===== src/rtl/fpcacc_pkg.sv =====
// Shared definitions for the complex accumulator and the FFT-stage blocks built around it.
`timescale 1ns/1ps
package fpcacc_pkg;

    typedef enum logic {
        ACC  = 1'b0,
        DONE = 1'b1
    } state_t;

    localparam int LEN_DEFAULT   = 8;
    localparam int CNT_W_DEFAULT = $clog2(LEN_DEFAULT + 1);

    // Counter width that can hold the values 0..len.
    function automatic int cnt_width(input int len);
        return $clog2(len + 1);
    endfunction

endpackage


===== src/rtl/fpcacc.sv =====
// Fixed-point complex accumulator: sums len complex samples, then holds the result
// until the consumer takes it.
`timescale 1ns/1ps
module fpcacc
    import fpcacc_pkg::*;
#(
    parameter int n   = 32,
    parameter int d   = 16,
    parameter int len = LEN_DEFAULT
) (
    input  logic         clk,
    input  logic         reset,
    input  logic         snd_val,
    output logic         snd_rdy,
    input  logic [n-1:0] ar,
    input  logic [n-1:0] ac,
    output logic         rcv_val,
    input  logic         rcv_rdy,
    output logic [n-1:0] cr,
    output logic [n-1:0] cc
);

    localparam int            CW   = cnt_width(len);
    localparam logic [CW-1:0] LAST = CW'(len - 1);

    // The binary point never moves under addition, so d only constrains legal builds.
    if (d < 0 || d > n) begin : g_bad_frac
        $error("fpcacc: fractional bits d must lie in 0..n");
    end
    if (len < 1 || len > 65536) begin : g_bad_len
        $error("fpcacc: len must lie in 1..65536");
    end

    state_t        r_state;
    state_t        w_state_nxt;
    logic [CW-1:0] r_cnt;
    logic [n-1:0]  r_acc_r;
    logic [n-1:0]  r_acc_c;
    logic          w_in_xfer;
    logic          w_out_xfer;
    logic          w_last;

    assign snd_rdy    = (r_state == ACC);
    assign rcv_val    = (r_state == DONE);
    assign w_in_xfer  = snd_val & snd_rdy;
    assign w_out_xfer = rcv_val & rcv_rdy;
    assign w_last     = (r_cnt == LAST);
    assign cr         = r_acc_r;
    assign cc         = r_acc_c;

    // NOTE: state is updated with <= so every register samples pre-edge values.
    always_ff @(posedge clk) begin
        if (reset) begin
            r_state <= ACC;
        end else begin
            r_state <= w_state_nxt;
        end
    end

    // NOTE: default assignment first keeps this block free of inferred latches.
    always_comb begin
        w_state_nxt = r_state;
        case (r_state)
            ACC:     if (w_in_xfer && w_last) w_state_nxt = DONE;
            DONE:    if (w_out_xfer)          w_state_nxt = ACC;
            default: w_state_nxt = ACC;
        endcase
    end

    // Accumulators wrap modulo 2^n; the result stays in them while DONE holds.
    always_ff @(posedge clk) begin
        if (reset || w_out_xfer) begin
            r_cnt   <= '0;
            r_acc_r <= '0;
            r_acc_c <= '0;
        end else if (w_in_xfer) begin
            r_cnt   <= r_cnt + 1'b1;
            r_acc_r <= r_acc_r + ar;
            r_acc_c <= r_acc_c + ac;
        end
    end

endmodule


===== config.mk =====
export PLATFORM = asap7
export DESIGN_NAME = fpcacc
export DESIGN_NICKNAME = d
export VERILOG_FILES = /design/src/rtl/fpcacc_pkg.sv /design/src/rtl/fpcacc.sv
export SDC_FILE = /design/constraint.sdc
export NUM_CORES = 1
export LEC_CHECK = 0
export ABC_CLOCK_PERIOD_IN_PS = 280
export BUFFER_PORTS_ARGS = -buffer_cell BUFx2_ASAP7_75t_R
export CAP_MARGIN = 20
export CORE_ASPECT_RATIO = 1.2
export CORE_UTILIZATION = 38
export CORNER = BC
export DETAILED_ROUTE_END_ITERATION = 6
export PLACE_DENSITY_LB_ADDON = 0.2
export RECOVER_POWER = 50
export REMOVE_ABC_BUFFERS = 1
export SLEW_MARGIN = 5
export SYNTH_ARGS = -nofsm -noshare
export SYNTH_HDL_FRONTEND = slang
export SYNTH_SLANG_ARGS = --single-unit
export TNS_END_PERCENT = 20

===== constraint.sdc =====
# times in ps, capacitances in fF
create_clock -name clk -period 280 [get_ports clk]
set_input_delay 28 -clock clk [delete_from_list [all_inputs] [get_ports clk]]
set_output_delay 28 -clock clk [all_outputs]
set_load 0.5 [all_outputs]

==> metrics, run 1 <==
outcome=complete, but fails checks; violated checks=setup timing; Final WS setup=-13.7 ps; Detail Route Antenna Nets=0; Vias per Instance=6.98; Clock Power Share=15.3%; Hold Path Cell Cnt=4; synthesized flop and latch total=69; Pre-Repair DR Iteration Count=3; most common cell after layout, fill and taps aside=BUFx2; hpwl dp=1.94 mm; Worst-Margin Slew=68.0 ps; Total GRT Usage=8.14%; Clk Latency, worst-skew pair=49 ps; Initial Util=38.8%; Internal=1.11 mW; Worst EP required=321 ps; Peak VDD IR=2.98 mV; first-pass GRT wire length=3.74 mm; sequential fraction of the synthesis area=18.8%; Bufs on Longest Clock Path=2; Layout Utilization=45.0%; Post-synth top flop=DFFHQNx1; chip height=20.4 microns; number of port buffers=133; htree depth=3; Tot Pwr=1.76 mW; P_sw=0.649 mW; P&R area growth vs syn=16.1%; startpoint types=register; fin cells=1208; slowest stage delay, CP=41 ps; fill count=1576; DRC viols=0; Clock Sinks=69; Max FO, Critical Path=3; sw frac=36.9%; Worst path slowest cell=DFFHQNx1; commonest cells after routing, fill and taps aside=BUFx2, AND2x2, XNOR2x2, INVx1, DFFHQNx1; CTS Buf Count=9; period utilization=105%; worst r2r src=cr[0]$_SDFFE_PP0P_; Mapped Cells=898; vias in the first global route=8021; Inserted Diodes=0; Sequential Power Share=29.0%; CTS tree=built; I/O pins=134; syn avg cell area=0.119 sq um; Final Hold Viols=0; TNS Setup=-90.4 ps; Post-Route WL=2.39 mm; Placer Congestion=0.554; Worst-path clk slew=20 ps; Placed Area=122 sq um; GRT Residual Overflow=0; pre-CTS setup slack=-26.5 ps; critical-path cell list=INVx1 > AND2x2 > FAx1 > INVx1 > OA221x2 > OA31x2 > OR2x2 > AO221x2 > AO21x2 > XOR2x2 > AND2x4 > XNOR2x1 > AND2x4; Hold EP=cr[31]$_SDFFE_PP0P_; Final Setup Violations=12; combinational share of power=55.7%; Register-to-Register Path Depth=13; leakage power=89.8 nW; RSZ-0062 raised after global routing=true; CTS Root Cell=BUFx4; row cnt=67; Hold WS=7.26 ps; reg2reg setup slack=-14 ps; yosys warns=1; drt wl/cell=1.98 microns; area of the core=276 sq um; post-layout min period=294 ps; cell area after synthesis=107 sq um; clk_skew=3.77 ps; full die area=354 sq um; post-synth cell types=47; asr flop ratio synth=0%; type of the worst min-delay path=primary input to register; chip width=17.3 microns; WS Path Type=register to register; max frequency=3.40 GHz; final instance area=124 sq um; Slew Limit Fails=0; Post-Place Cells=1185; share of layout cells above drive strength 1=52.7%; Layout Nets=1139; via count=8429; Max Cap Violations=0; Hold Crit Start=ar[31]; reg-to-reg endpoint=cr[22]$_SDFFE_PP0P_; Worst EP arrival=334 ps; crit end category=register; largest net degree at the start of global routing=34; Iter 0 DRT Violations=123; Pwr Density=14100 nW/um^2; slew margin rel.=78.8%
-- power by group through the flow --
stage / logic, mW / clock network, mW / registers (mW)
floorplan: 0.782 / 0 / 0.524
global placement: 0.974 / 0 / 0.526
detailed placement: 0.977 / 0 / 0.526
CTS: 0.984 / 0.274 / 0.512
global route: 1.02 / 0.288 / 0.514
finish: 0.980 / 0.269 / 0.509
-- synthesized netlist by cell type, drive strengths merged (2+ instances only) --
cell	count	area (sq um)
AND2	133	11.8
XNOR2	96	15.6
INV	88	4.20
AND3	71	6.27
AO21	71	6.25
DFFHQN	69	20.1
OR3	53	4.68
OAI21	45	5.25
OA211	29	3.38
OA21	27	2.76
NAND2	24	2.10
OR2	24	2.16
MAJ	23	3.02
XOR2	22	3.57
BUF	21	2.08
AO221	17	2.49
AOI21	17	1.98
AND4	11	1.12
AO22	11	1.44
NOR2	9	0.787
AO32	7	0.816
NAND3	7	1.12
AOI211	5	0.875
OA31	4	0.875
AO31	2	0.467
AOI221	2	0.408
FA	2	0.408
OA222	2	0.350
OA22	2	0.292
OR4	2	0.204
-- flip-flops by register name, indices dropped and copies added, names as in the netlist --
name,flops
cc,32
r_cnt,4
rcv_val,1
cr,32
-- cell families after synthesis --
| kind of cell | after synthesis | share of synthesized area [%] |
|---|---|---|
| AND/OR/NAND/NOR | 335 | 28.3 |
| AO/OA/AOI/OAI | 242 | 26.0 |
| XOR/XNOR | 118 | 17.9 |
| buffers and inverters | 109 | 5.86 |
| flip-flops | 69 | 18.8 |
| adder cells (fa/ha/maj) | 25 | 3.20 |
-- layer usage --
layer / track usage [%] / routed length [microns] / up-vias
M4: 2.34 / 152 / 77
M2: 18.3 / 1010 / 4597
M6: 0 / 0 / 0
M3: 16.6 / 1150 / 313
M1: - / - / 3442
M5: 2.27 / 77 / 0
M7: 0 / 0 / -
-- worst max-delay path by stage --
stage                             from                    end  cells after the start
finish              cr[0]$_SDFFE_PP0P_    cr[22]$_SDFFE_PP0P_                     13
global route        cr[0]$_SDFFE_PP0P_    cr[22]$_SDFFE_PP0P_                     13
CTS                 cr[0]$_SDFFE_PP0P_    cr[22]$_SDFFE_PP0P_                     13
detailed placement  cr[0]$_SDFFE_PP0P_    cr[22]$_SDFFE_PP0P_                     13
global placement    cr[0]$_SDFFE_PP0P_    cr[22]$_SDFFE_PP0P_                     13
floorplan           rcv_val$_SDFF_PP0_  r_cnt[3]$_SDFFE_PP0P_                      5
-- final cells by class --
type	instances	area [sq um]	share of cell area [%]
clock buffer	10	1.15	0.925
clock inverter	6	0.437	0.351
inverter	88	3.97	3.19
multi-input combinational	720	81.0	65.0
sequential	69	20.1	16.2
tap	134	3.91	3.14
timing repair buffer	181	13.9	11.2
-- timing repair --
item | 4_1_cts | 5_1_grt
endpoints found under the hold margin | 1 | 1
pin swaps | 21 | 10
setup buffers | 2 | 1
cloned | 0 | 0
hold buffers | 3 | 1
resized for setup | 4 | 0
endpoints found under the setup margin | 16 | 16
-- critical path, delay by kind of cell, from the launching register on --
kind            cells  cell delay (ps)
compound gates      4               96
buf+inv             2               23
xor+xnor            2               40
fa+ha+maj           1               18
flops               1               41
simple gates        4               64
(Power assumes the default switching activity.)
==> run 2, diff against run 1 <==
GPL_TIMING_DRIVEN = 0   (was unset)
==> run 2 against run 1 <==
The flow still finishes with violations (setup timing). Non-clock buffer count down 33. Utilization down 0.46 points. Routed wire length down 3.0%. Count of clock-buffer cells in the layout up 1. First-iteration DRC count up 17%. Setup slack worse by 12 ps. Sequential cell count unchanged. Global-route usage down 0.25 points. Sequential power up 1%. Clock power up 23%. Critical path depth unchanged. Die area unchanged. Critical path type unchanged. Largest power group unchanged. Highest routed layer unchanged.
==> metrics, run 2 (same netlist as run 1, synthesis figures left out) <==
Worst-path clk slew=20 ps (about the same); via count=8194 (-2.8%); most common cell after layout, fill and taps aside=BUFx2; Layout Utilization=44.6% (-0.46 points); full die area=354 sq um (unchanged); Clock Power Share=18.4% (+3.1 points); chip width=17.3 microns (unchanged); Bufs on Longest Clock Path=2 (unchanged); leakage power=88.9 nW (-1.1%); violated checks=setup timing; Post-Route WL=2.32 mm (-3.0%); WS Path Type=register to register; largest net degree at the start of global routing=44 (+29%); I/O pins=134 (unchanged); M4 routed WL=142 microns (-6.6%); area of the core=276 sq um (unchanged); RSZ-0062 raised after global routing=true; Slew Limit Fails=0 (unchanged); Worst EP arrival=348 ps (+14 ps); Placer Congestion=0.560 (+1.1%); Worst-Margin Slew=163 ps (+94.9 ps); post-layout min period=305 ps (+11.6 ps); Inserted Diodes=0 (unchanged); htree depth=3 (unchanged); Clock Sinks=69 (unchanged); Max FO, Critical Path=3 (unchanged); Final Setup Violations=15 (+3); CTS Root Cell=BUFx4; first-pass GRT wire length=3.66 mm (-2.2%); outcome=complete, but fails checks; fill count=1555 (-1.3%); Pwr Density=14600 nW/um^2 (+3.1%); M2 Wirelength=986 microns (-2.2%); commonest cells after routing, fill and taps aside=BUFx2, AND2x2, XNOR2x2, INVx1, DFFHQNx1; Iter 0 DRT Violations=144 (+17%); Final Hold Viols=0 (unchanged); P&R area growth vs syn=14.9%; Detail Route Antenna Nets=0 (unchanged); CTS Buf Count=9 (unchanged); drt wl/cell=1.97 microns (-0.25%); CTS tree=built; slew margin rel.=49.1% (-30 points); Initial Util=38.8% (unchanged); Sequential Power Share=28.7% (-0.3 points); hpwl dp=1.89 mm (-2.8%); clk_skew=3.79 ps (+0.0229 ps); crit end category=register; Peak VDD IR=4.30 mV (+44%); Register Area=20.1 sq um (about the same); row cnt=67 (unchanged); GRT Residual Overflow=0 (unchanged); number of port buffers=133 (unchanged); share of layout cells above drive strength 1=52.0% (-0.73 points); max frequency=3.27 GHz (-3.8%); Clk Latency, worst-skew pair=50 ps (about the same); combinational share of power=52.9% (-2.8 points); vias in the first global route=7852 (-2.1%); Pre-Repair DR Iteration Count=3 (unchanged); DRC viols=0 (unchanged); Tot Pwr=1.79 mW (+2.1%); area of the multi-input gates=81.0 sq um (about the same); startpoint types=register; Worst EP required=323 ps (+2 ps); sw frac=36.4% (-0.53 points); Layout Nets=1106 (-2.9%); Max Cap Violations=0 (unchanged); chip height=20.4 microns (unchanged); period utilization=109% (+4.2 points); Vias per Instance=6.97 (about the same); Final WS setup=-25.4 ps (-11.6 ps); M3 wire len=1.11 mm (-3.5%); type of the worst min-delay path=primary input to register; Total GRT Usage=7.89% (-0.25 points); P_sw=0.652 mW (+0.61%); Internal=1.14 mW (+2.9%)
[run 2: changes by cell type in the layout (fill, tap and decap cells not counted), sizes merged]
cell  change
INV       -1
BUF      -32
[run 2: area by class of cell]
type	instances	share of cell area, %
repair buffers	148	9.80
well taps	134	3.17
clock inverters	5	0.379
inverters	88	3.28
flip-flops and latches	69	16.3
multi-input cells	720	65.7
clock buffers	11	1.29
[run 2: power groups by stage]
| stage | logic [mW] | clock network (mW) | registers, mW |
|---|---|---|---|
| final | 0.950 | 0.330 | 0.514 |
| after global routing | 0.993 | 0.349 | 0.520 |
| after CTS | 0.956 | 0.335 | 0.517 |
| after detailed placement | 0.944 | 0 | 0.531 |
| after global placement | 0.942 | 0 | 0.531 |
| after floorplan | 0.782 | 0 | 0.524 |
[run 2: what timing repair did]
action,in CTS,in global routing
resized for setup,6,5
hold buffers,3,0
hold endpoints to repair,1,0
pin swaps,26,5
setup endpoints to repair,16,18
setup buffers,5,0
[run 2: worst max-delay path: stages, from the launching register on]
cell      delay (ps)
DFFHQNx1          42
INVx1             12
AND2x2            18
FAx1              19
INVx1             15
OA211x2           33
OA31x2            22
OR2x2             18
AO221x2           25
AO21x2            22
XOR2x2            25
AND2x4            14
XNOR2x1           16
AND2x4            15
[run 2: routing by layer]
layer	part of all wire, %	vias to the layer above	global-route usage (%)
M1	-	3373	-
M2	43	4467	17.8
M3	48	277	15.9
M4	6.1	77	2.53
M5	3.4	0	2.15
M6	0	0	0
M7	0	-	0
[run 2: path summary, 6_finish.rpt]
path / startpoint / endpoint / slack [ps] / cells after the start
max: cr[0]$_SDFFE_PP0P_ / cr[22]$_SDFFE_PP0P_ / -25 / 13
min: ac[0] / cc[0]$_SDFFE_PP0P_ / 4 / 3
max reg2reg: cr[0]$_SDFFE_PP0P_ / cr[22]$_SDFFE_PP0P_ / -25 / 13
min reg2reg: r_cnt[2]$_SDFFE_PP0P_ / r_cnt[2]$_SDFFE_PP0P_ / 46 / 2
[run 2: stage by stage]
stage	instance area (sq um)	hold slack [ps]	setup TNS [ps]	setup slack [ps]	std cells
final	123	3.58	-226	-25.4	1175
after global routing	123	0.410	-368	-34.6	1175
after CTS	123	1.01	-237	-25.2	1175
after detailed placement	121	40.6	-395	-40.1	1151
after global placement	119	40.4	-5093	-139	1144
after floorplan	105	24.3	-2152	-86.1	877
==> run 3, diff against run 2 <==
ABC_AREA = 1   (was unset)
==> run 3 against run 2 <==
The run now ends clean. First-iteration DRC count is 64% lower. Count of clock-buffer cells in the layout is 4 higher. Routed wire length is 27% higher. Sequential share of layout area is 2.8 points lower. Largest cell class unchanged. Highest routed layer unchanged.
==> metrics, run 3 <==
outcome=finished clean; via count=9452 (+15%); Clk Latency, worst-skew pair=49 ps (about the same); Synth top cells by count=INVx1, AOI21x1, NAND2x1, NOR2x1, OAI21x1; Bufs on Longest Clock Path=2 (unchanged); asr flop ratio synth=0% (unchanged); combinational share of power=58.1% (+5.2 points); Worst-path clk slew=17 ps (-3 ps); Detail Route Antenna Nets=0 (unchanged); Pre-Repair DR Iteration Count=4 (+1); Final WS setup=29.4 ps (+54.7 ps); Total GRT Usage=8.53% (+0.64 points); Worst EP required=322 ps (about the same); synthesized flop and latch total=69 (unchanged); M2 Track Usage GR=21.0% (+3.2 points); clk_skew=2.81 ps (-0.984 ps); Hold WS=6.58 ps (+3.00 ps); reg2reg setup slack=29 ps (+55 ps); P&R area growth vs syn=11.0%; CTS Buf Count=9 (unchanged); chip height=22.5 microns (+10%); Mapped Cells=1188 (+32%); cell area after synthesis=134 sq um (+25%); GRT Residual Overflow=0 (unchanged); Post-Route WL=2.96 mm (+27%); row cnt=75 (+12%); Worst EP arrival=293 ps (-55 ps); final instance area=148 sq um (+20%); slowest stage delay, CP=72 ps (+30 ps); Initial Util=38.7% (-0.12 points); RSZ-0062 raised after global routing=false; CP delay by family, top=compound AO/OA/AOI/OAI gates; htree depth=3 (unchanged); Vias per Instance=6.43 (-7.8%); type of the worst min-delay path=primary input to register; Layout Nets=1386 (+25%); Worst-Margin Slew=133 ps (-29.5 ps); Register-to-Register Path Depth=5 (-8); M3 GRT Util=15.7% (-0.21 points); Final Setup Violations=0 (-15); reg-to-reg endpoint=cr[8]$_SDFFE_PP0P_; Synth area leaders=DFFHQNx1, AOI21x1, OAI21x1; area leader, netlist=DFFHQNx1; Clock Power Share=15.5% (-2.9 points); I/O pins=134 (unchanged); Layout Utilization=42.9% (-1.6 points); first-pass GRT wire length=4.61 mm (+26%); Clock Sinks=69 (unchanged); Post-synth top flop=DFFHQNx1; DRC viols=0 (unchanged); yosys warns=1 (unchanged); full die area=431 sq um (+22%); slew margin rel.=58.3% (+9.2 points); Pwr Density=12200 nW/um^2 (-16%); CTS Root Cell=BUFx4; Sequential Power Share=26.3% (-2.4 points); sw frac=44.7% (+8.3 points); area of the core=346 sq um (+25%); crit end category=register; critical-path cell list=INVx1 > AO21x2 > INVx2 > OA21x2 > OA21x2; post-layout min period=251 ps (-54.7 ps); CTS tree=built; WP buf/inv=2 (unchanged); Crit path top cell by count=OA21x2; leakage power=95.2 nW (+7.1%); WS Path Type=register to register; Hold Crit Start=ac[18]; share of the synthesized area in the top cell type=15.1% (-3.7 points); worst r2r src=rcv_val$_SDFF_PP0_; Max Cap Violations=0 (unchanged); most common cell after layout, fill and taps aside=INVx1; vias in the first global route=9007 (+15%); max frequency=3.99 GHz (+22%); M4 Use GR=2.91% (+0.38 points); Placer Congestion=0.574 (+2.5%); largest net degree at the start of global routing=42 (-4.5%); Iter 0 DRT Violations=52 (-64%); Inserted Diodes=0 (unchanged); sequential fraction of the synthesis area=15.1% (-3.7 points); top-count cell post-synth=INVx1; post-synth cell types=28 (-40%); hpwl dp=2.51 mm (+33%); Crit. path cell count=5 (-8); Placed Area=147 sq um (+22%); P_sw=0.809 mW (+24%); Hold Path Cell Cnt=4 (+1); share of layout cells above drive strength 1=34.8% (-17 points); busiest grt layer=M2; Final Hold Viols=0 (unchanged); Worst path slowest cell=INVx2; Max FO, Critical Path=35 (+32); Hold EP=cc[18]$_SDFFE_PP0P_; period utilization=89.5% (-20 points); number of port buffers=133 (unchanged); Internal=1.00 mW (-12%); startpoint types=register; chip width=19.1 microns (+10%); Peak VDD IR=2.36 mV (-45%); post-CTS setup buffer count=0 (-5); commonest cells after routing, fill and taps aside=INVx1, AOI21x1, BUFx2, NAND2x1, NOR2x1; pre-CTS setup slack=-114 ps (-73.5 ps); Slew Limit Fails=0 (unchanged); syn avg cell area=0.112 sq um (-5.8%); drt wl/cell=2.01 microns (+1.9%)
-- run 3: worst reg2reg max path, stage delays in order (launching register included) --
cell and delay, ps:
DFFHQNx1 50, INVx1 12, AO21x2 49, INVx2 77
OA21x2 42, OA21x2 16
-- run 3: cells by family (layout without fill, tap and decap cells) --
family | count (synthesis) | after routing | share of synthesized area (%)
compound gates | 389 | 389 | 32.2
simple gates | 372 | 372 | 28.0
buf+inv | 228 | 360 | 8.75
xor+xnor | 128 | 128 | 15.7
flops | 69 | 69 | 15.1
fa+ha+maj | 2 | 2 | 0.306
-- run 3: what timing repair did --
item / 4_1_cts / 5_1_grt
gates resized for setup: 3 / 1
endpoints found under the setup margin: 47 / 12
endpoints found under the hold margin: 2 / 0
hold buffers: 4 / 0
-- run 3: worst max path at each step --
stage                       startpoint                  end  slack, ps
global placement    rcv_val$_SDFF_PP0_   cc[0]$_SDFFE_PP0P_       -213
detailed placement  rcv_val$_SDFF_PP0_   cr[0]$_SDFFE_PP0P_       -114
floorplan           rcv_val$_SDFF_PP0_   cc[0]$_SDFFE_PP0P_       -107
global route        rcv_val$_SDFF_PP0_   cr[8]$_SDFFE_PP0P_         14
CTS                 rcv_val$_SDFF_PP0_  cr[26]$_SDFFE_PP0P_          5
finish              rcv_val$_SDFF_PP0_   cr[8]$_SDFFE_PP0P_         29
-- run 3: layout make-up --
class,instances,area (sq um)
fill,1911,197
tap,150,4.37
multi-input combinational,891,102
clock buffer,15,1.65
timing repair buffer,140,10.9
sequential,69,20.1
inverter,205,9.37
-- run 3: metrics by stage --
stage          TNS (ps)  total power [mW]  std cells
6_report              0              1.81       1470
5_1_grt               0              1.89       1470
4_1_cts               0              1.83       1470
3_5_place_dp      -3306              1.56       1451
3_3_place_gp     -12766              1.56       1448
2_1_floorplan     -6143              1.39       1165
-- run 3: layer usage --
metal  share of wire, %  wire [microns]
M6                    0               0
M3                   44            1310
M5                  2.2              64
M2                   45            1330
M4                  8.6             253
M7                    0               0
-- run 3: power by group through the flow --
| stage | clock network, mW | logic, mW | registers (mW) |
|---|---|---|---|
| final | 0.281 | 1.05 | 0.477 |
| after global routing | 0.302 | 1.10 | 0.480 |
| after CTS | 0.289 | 1.06 | 0.481 |
| after detailed placement | 0 | 1.06 | 0.494 |
| after global placement | 0 | 1.07 | 0.493 |
| after floorplan | 0 | 0.904 | 0.489 |
